File: src/rtl/sp_pkg.sv
// Shared definitions for the serial-processing core: size defaults,
// operation codes and the controller state type.
package sp_pkg;

  localparam int DATA_W = 16;
  localparam int NUM    = 6;
  localparam int NUM_OP = 3;

  localparam logic [2:0] OP_PASS = 3'd0;
  localparam logic [2:0] OP_REV  = 3'd1;
  localparam logic [2:0] OP_PSUM = 3'd2;
  localparam logic [2:0] OP_SORT = 3'd3;
  localparam logic [2:0] OP_ROTL = 3'd4;
  localparam logic [2:0] OP_ADIF = 3'd5;

  typedef enum logic [2:0] {
    IDLE,
    GET_OP,
    GET_DATA,
    CALC,
    OUT
  } state_t;

endpackage

File: src/rtl/sp_stage_alu.sv
// One processing stage: applies a single op code to the whole word array.
// Every result element is computed from the unmodified input array.
module sp_stage_alu #(
  parameter int DATA_W = sp_pkg::DATA_W,
  parameter int NUM    = sp_pkg::NUM
) (
  input  logic [2:0]                  op,
  input  logic [NUM-1:0][DATA_W-1:0]  arr_in,
  output logic [NUM-1:0][DATA_W-1:0]  arr_out
);

  import sp_pkg::*;

  logic [NUM-1:0][DATA_W-1:0] srt;
  logic [DATA_W-1:0]          tmp;
  logic [DATA_W-1:0]          acc;

  // Select and compute the transformed array for the requested op.
  always_comb begin
    arr_out = arr_in;
    srt     = arr_in;
    tmp     = '0;
    acc     = '0;
    case (op)
      OP_PASS: arr_out = arr_in;
      OP_REV: begin
        for (int unsigned i = 0; i < NUM; i++)
          arr_out[i] = arr_in[NUM-1-i];
      end
      OP_PSUM: begin
        // Prefix adder, wraps modulo 2^DATA_W.
        for (int unsigned i = 0; i < NUM; i++) begin
          acc        = acc + arr_in[i];
          arr_out[i] = acc;
        end
      end
      OP_SORT: begin
        // Odd-even transposition network; swaps only on strict greater-than.
        for (int unsigned r = 0; r < NUM; r++) begin
          for (int unsigned i = r % 2; i + 1 < NUM; i += 2) begin
            if (srt[i] > srt[i+1]) begin
              tmp      = srt[i];
              srt[i]   = srt[i+1];
              srt[i+1] = tmp;
            end
          end
        end
        arr_out = srt;
      end
      OP_ROTL: begin
        for (int unsigned i = 0; i < NUM; i++)
          arr_out[i] = arr_in[(i+1) % NUM];
      end
      OP_ADIF: begin
        for (int unsigned i = 0; i < NUM; i++)
          arr_out[i] = (arr_in[i] >= arr_in[0]) ? (arr_in[i] - arr_in[0])
                                                : (arr_in[0] - arr_in[i]);
      end
      default: arr_out = arr_in;
    endcase
  end

endmodule

File: src/rtl/sp_core.sv
// Serial-processing core: collects NUM_OP op codes and NUM data words in one
// in_valid burst, runs one ALU stage per op, then streams the array out.
module sp_core #(
  parameter int DATA_W = sp_pkg::DATA_W,
  parameter int NUM    = sp_pkg::NUM,
  parameter int NUM_OP = sp_pkg::NUM_OP
) (
  input  logic              clk,
  input  logic              rstn,
  input  logic              in_valid,
  input  logic [2:0]        in_mode,
  input  logic [DATA_W-1:0] in_data,
  output logic              out_valid,
  output logic [DATA_W-1:0] out_data
);

  import sp_pkg::*;

  localparam int CNT_W = $clog2(NUM + 1);

  state_t                     state;
  logic [CNT_W-1:0]           cnt;
  logic [NUM_OP-1:0][2:0]     op_q;
  logic [NUM-1:0][DATA_W-1:0] arr;
  logic [NUM-1:0][DATA_W-1:0] stage_out;

  // Op codes and data words are shifted in from the top, so after a full
  // burst entry 0 holds the first arrival; CALC and OUT shift back down,
  // which keeps the current op / current output word at index 0.
  sp_stage_alu #(
    .DATA_W (DATA_W),
    .NUM    (NUM)
  ) u_alu (
    .op      (op_q[0]),
    .arr_in  (arr),
    .arr_out (stage_out)
  );

  // Controller, operand capture, stage sequencing and output shifter.
  always_ff @(posedge clk or negedge rstn) begin
    if (!rstn) begin
      state     <= IDLE;
      cnt       <= '0;
      op_q      <= '0;
      arr       <= '0;
      out_valid <= 1'b0;
      out_data  <= '0;
    end else begin
      out_valid <= 1'b0;
      out_data  <= '0;
      case (state)
        IDLE: begin
          if (in_valid) begin
            op_q  <= {in_mode, op_q[NUM_OP-1:1]};
            cnt   <= CNT_W'(1);
            state <= GET_OP;
          end
        end
        GET_OP: begin
          if (!in_valid) begin
            cnt   <= '0;
            state <= IDLE;
          end else begin
            op_q <= {in_mode, op_q[NUM_OP-1:1]};
            if (cnt == CNT_W'(NUM_OP - 1)) begin
              cnt   <= '0;
              state <= GET_DATA;
            end else begin
              cnt <= cnt + 1'b1;
            end
          end
        end
        GET_DATA: begin
          if (!in_valid) begin
            cnt   <= '0;
            state <= IDLE;
          end else begin
            arr <= {in_data, arr[NUM-1:1]};
            if (cnt == CNT_W'(NUM - 1)) begin
              cnt   <= '0;
              state <= CALC;
            end else begin
              cnt <= cnt + 1'b1;
            end
          end
        end
        CALC: begin
          arr  <= stage_out;
          op_q <= {3'b000, op_q[NUM_OP-1:1]};
          if (cnt == CNT_W'(NUM_OP - 1)) begin
            cnt   <= '0;
            state <= OUT;
          end else begin
            cnt <= cnt + 1'b1;
          end
        end
        OUT: begin
          // NUM words, then one extra edge that drops out_valid.
          if (cnt == CNT_W'(NUM)) begin
            cnt   <= '0;
            state <= IDLE;
          end else begin
            out_valid <= 1'b1;
            out_data  <= arr[0];
            arr       <= {{DATA_W{1'b0}}, arr[NUM-1:1]};
            cnt       <= cnt + 1'b1;
          end
        end
        default: begin
          cnt   <= '0;
          state <= IDLE;
        end
      endcase
    end
  end

endmodule

File: config.mk
export PLATFORM = ihp-sg13g2
export DESIGN_NAME = sp_core
export DESIGN_NICKNAME = d
export VERILOG_FILES = /design/src/rtl/sp_pkg.sv /design/src/rtl/sp_stage_alu.sv /design/src/rtl/sp_core.sv
export SDC_FILE = /design/constraint.sdc
export NUM_CORES = 2
export LEC_CHECK = 0
export ABC_AREA = 1
export BUFFER_PORTS_ARGS = -buffer_cell sg13g2_buf_2
export CAP_MARGIN = 10
export CORE_MARGIN = 25
export CORE_UTILIZATION = 42
export CTS_BUF_LIST = sg13g2_buf_8 sg13g2_buf_16
export DETAILED_ROUTE_END_ITERATION = 16
export PLACE_DENSITY_LB_ADDON = 0.05
export SKIP_LAST_GASP = 1
export SLEW_MARGIN = 20
export SYNTH_ARGS = -nofsm -noshare
export SYNTH_HDL_FRONTEND = slang
export SYNTH_HIERARCHICAL = 1
export SYNTH_SLANG_ARGS = --single-unit
File: constraint.sdc
create_clock -name clk -period 14.5 [get_ports clk]
set_clock_uncertainty 0.05 [all_clocks]
set_input_delay 0.725 -clock clk [delete_from_list [all_inputs] [get_ports clk]]
set_output_delay 0.725 -clock clk [all_outputs]
set_load 0.005 [all_outputs]
Yosys cells after proc, flatten, opt, wreduce, memory -nomap -nowiden
Cells that the tools add are included.
{ "word_totals": {"register_bits": 128, "input_bits": 22, "out_inout_bits": 17, "wordCells": 138} }
{ "classes": {"add_sub_neg": 17, "n_lt_le_gt_ge": 20, "eq_ne": 23, "muxes": 57, "reduce_logical": 8} }
{ "op_table": {"columns": ["cell", "count"], "rows": [
  ["32-bit 2-to-1 mux", 28],
  ["96-bit one-hot mux with 5 select lines", 1],
  ["96-bit one-hot mux with 3 select lines", 1],
  ["16-bit greater-than comparator", 15],
  ["96-bit 2-to-1 mux", 2],
  ["16-bit subtractor", 11],
  ["16-bit 2-to-1 mux", 7],
  ["16-bit adder", 5],
  ["16-bit greater-or-equal comparator", 5],
  ["3-bit 2-to-1 mux", 12],
  ["3-bit one-hot mux with 5 select lines", 2],
  ["9-bit one-hot mux with 2 select lines", 1],
  ["3-bit by 2-bit equality test with 1-bit output (second input constant)", 5],
  ["3-bit equality test (second input constant)", 5],
  ["2-bit != test (second input constant)", 6],
  ["5-bit AND reduction", 2],
  ["9-bit 2-to-1 mux", 1],
  ["3-bit by 1-bit equality test with 1-bit output (second input constant)", 2],
  ["3-bit != test (second input constant)", 2],
  ["6-bit by 1-bit != test with 1-bit output (second input constant)", 1],
  ["5-bit by 1-bit != test with 1-bit output (second input constant)", 1],
  ["4-bit AND reduction", 1],
  ["3-bit by 1-bit adder with 3-bit output (second input constant)", 1],
  ["3-bit logical NOT", 1],
  ["other kinds (6)", 7]
]} }

Longest topological paths before layout
{ "depth": {"word_depth": 19, "mapped_depth": 102, "ltp_nobuf": 85} }

By module
The synthesis kept the hierarchy.
{ "modules_own_cells": {"columns": ["module", "n_inst", "cells_per_inst", "area_each_um2", "seq_area_each_um2"], "rows": [
  ["sp_stage_alu", 1, 5036, 44647.5, 0.0],
  ["sp_core", 1, 697, 12155.9, 6270.6]
]} }

Worst setup path before layout
Ideal clock, no wire load.
{ "synth_path": {"path_type": "flip-flop to flip-flop", "startpoint": "register arr[63] in the netlist's numbering", "endpoint": "register arr[59] in the netlist's numbering", "setup_time_ns": 0.126, "arrival_ns": 6.177, "t_required_ns": 14.324, "slack_ns": 8.147, "stages_incl_launch_ff": 88, "path_buffers": 29, "period_less_slack_ns": 6.353, "cell_sequence": "dfrbpq_1 -> buf_8 -> nor2_2 -> inv_4 -> nand2_2 -> nor2b_2 -> nand3_1 -> nor2_2 -> nand2_1 -> nand2_2 -> buf_8 -> nand2_2 -> buf_8 -> buf_16 -> buf_8 -> o21ai_1 -> buf_1 -> nor2_1 -> (+52 left out) -> xnor2_1 -> nand3_1 -> nor2b_2 -> nand2_1 -> nand2_1 -> nand2_1 -> nand2_2 -> buf_8 -> nand2_2 -> buf_8 -> buf_16 -> nand2_1 -> nand3_1 -> nand2_1 -> nor2_1 -> a21oi_1 -> nand2_2 -> o21ai_1"} }
{ "synth_lines": {"columns": ["element", "line", "rtl"], "rows": [
  ["start: declaration", "sp_core.sv:24", "logic [NUM-1:0][DATA_W-1:0] arr;"],
  ["start signal: assignment", "sp_core.sv:78", "arr <= {in_data, arr[NUM-1:1]};"],
  ["start signal: assignment", "sp_core.sv:88", "arr <= stage_out;"],
  ["start signal: assignment", "sp_core.sv:105", "arr <= {{DATA_W{1'b0}}, arr[NUM-1:1]};"]
]} }

==> flow_summary.yaml <==
timing:
  hold_viol: 0
  tns_ns: 0
  whs_ns: 0.2358
  period_minus_slack_ns: 12.16
  rsz0062_at_grt: "no"
  slew_headroom: 0.7533
  worst_pin_slew_ns: 0.6187
  slew_violations: 0
  timing.final.crit_share: 0.8385
  finalSetupViolCount: 0
  max_freq_mhz: 82.25
  drv_fanout: 1
layout:
  areaGrowthSynthToFinish_pct: -3.753
  drive_gt1_frac: 0.09238
  diodes: 0
  regArea_um2: 6271
  multi_input_area_um2: 38810
  finish.net_count: 5761
  final_cell_mix: "nand2_1 (1,356), nor2_1 (675), inv_1 (654)"
  design_area_um2: 54680
  nFillCells: 9404
  final_common_cell: "nand2_1"
worst_setup_path:
  cp.arrival_ns: 12.29
  endpoint_kind: "flip-flop"
  path_class: "reg2reg"
  cp_max_fo: 8
  crit_top_cell: "buf_1"
  crit_path_top_delay_cell: "nand3_1"
  crit_required_ns: 14.64
  slowest_delay_ns: 0.49
  startpoint_type: "flip-flop"
floorplan:
  dieArea_um2: 174500
  dieHeight_um: 417.8
  rows: 96
  die_x_um: 417.8
  core_um2: 133300
  n_tap_cell: 0
  start_util: 0.4263
  ios: 39
place:
  gp_congestion: 0.5628
  io_buffer_count: 38
  hpwl_um: 175300
  placed_area_um2: 52450
global_route:
  antenna_found_initial: 0
  metal4_usage: 0.01075
  grt_most_used_layer: "Metal2"
  grt_pass1_vias: 35230
  grt_util_metal3: 0.2459
  grt_max_degree: 17
  grt_pass1_wl_um: 283400
  grtUsagemetal2: 0.3318
  grt-ovfl-total: 0
  grt_usage: 0.1456
synthesis:
  synth_flop_cell: "dfrbpq_1"
  ys_ff_latch: 128
  synth_cell_types: 36
  synthCells: 5733
  netlist_area_um2: 56810
  ys_warn_count: 4
  syn_nets: 5755
  yosysSeqAreaShare: 0.1104
  post_synth.cell_area_avg_um2: 9.909
routing:
  vias: 38700
  wl_metal3_um: 93670
  wl_um: 203000
  via_per_inst: 6.745
  wl_metal2_um: 89290
  routedWlPerCell_um: 35.38
  drcViolationCount: 0
  postRouteAntennaNets: 0
  drt_iter0_markers: 3728
  metal4_wirelength_um: 18540
  drt-pass1-iter-count: 5
status:
  status: "complete, but fails checks"
  violations: "fanout limit"
clock_tree:
  cts_tree: "built"
  cts_buffer_depth: 3
  htree_levels: 5
  clkLatencyLatePin_ns: 0.33
  postCtsHoldBufs: 0
  cts_buffers: 49
  cts.clk_slew.worst_paths_ns: 0.02
  post_cts_resized: 0
  cts_root_buffer: "buf_16"
  postCtsSetupBuffers: 0
  cts_sinks: 128
hold_path:
  hold_class: "reg2reg"
run:
  maxCapViolCount: 0
==> through the flow <==
step                      worst slack (ns)  utilization  std cells
after global routing                 1.409       0.4103       5737
after floorplan                      8.147            -       5733
final                                2.341       0.4103       5737
after CTS                            2.717       0.4103       5737
after detailed placement             2.764       0.3936       5688
after global placement               2.822       0.3936       5688
==> state kept, by name, indices dropped and copies added, names as in the netlist <==
| signal | cells |
|---|---|
| cnt | 3 |
| out_data | 16 |
| state | 3 |
| out_valid | 1 |
| op_q | 9 |
| arr | 96 |
==> worst max-delay path: cells and delay by family (launching register included) <==
kind                      cells  cell delay, ns
AOI/OAI and AO/OA             8            1.18
buffers and inverters        24            4.33
DFF                           1            0.23
xor gates and xnor gates      2            0.48
and+or+nand+nor              43            5.75
==> area by class of cell <==
class,instances,share of cell area
multi-input combinational,4399,0.7098
timing repair buffer,439,0.05953
inverter,722,0.07533
clock buffer,49,0.04065
sequential,128,0.1147
==> logic make-up (layout without fill, tap and decap cells) <==
kind of cell    count (synthesis)  after routing  synth area share
buf+inv                      1206           1210            0.2065
flops                         128            128            0.1104
mux                             8              8          0.002555
xor+xnor                      141            141           0.03603
simple gates                 3091           3091            0.4432
compound gates               1159           1159            0.2013
==> synthesized netlist by cell type, drive strengths merged, types with 27 or more instances <==
master	n	share of area
nand2	1530	0.21
nor2	790	0.11
inv	722	0.073
o21ai	582	0.093
buf	484	0.13
a21oi	408	0.072
nand3	395	0.063
nand2b	144	0.023
dfrbpq	128	0.11
xnor2	114	0.029
a22oi	98	0.019
nor2b	71	0.012
a221oi	54	0.014
nand4	51	0.0098
and2	35	0.0056
nand3b	29	0.0065
nor3	28	0.0051
xor2	27	0.0069
==> metal layers <==
| layer | vias up | part of all wire |
|---|---|---|
| Metal1 | 18210 | - |
| Metal2 | 18490 | 0.44 |
| Metal3 | 1925 | 0.46 |
| Metal4 | 72 | 0.091 |
| Metal5 | - | 0.0071 |
==> worst paths after layout <==
kind	startpoint	end	slack, ns	cells past startpoint
worst min register to register	op_q[7]	op_q[4]	0.24	2
min in group asynchronous	rstn	state[0]	0.57	1
max in group asynchronous	rstn	arr[78]	12.31	6
worst max register to register	arr[13]	arr[76]	2.34	77
worst min-delay path	op_q[7]	op_q[4]	0.24	2
worst max-delay path	arr[13]	arr[76]	2.34	77
Power is left out: the tool's default activity adds up to more than one toggle a clock period on the data nets, which glitch-free logic cannot reach.
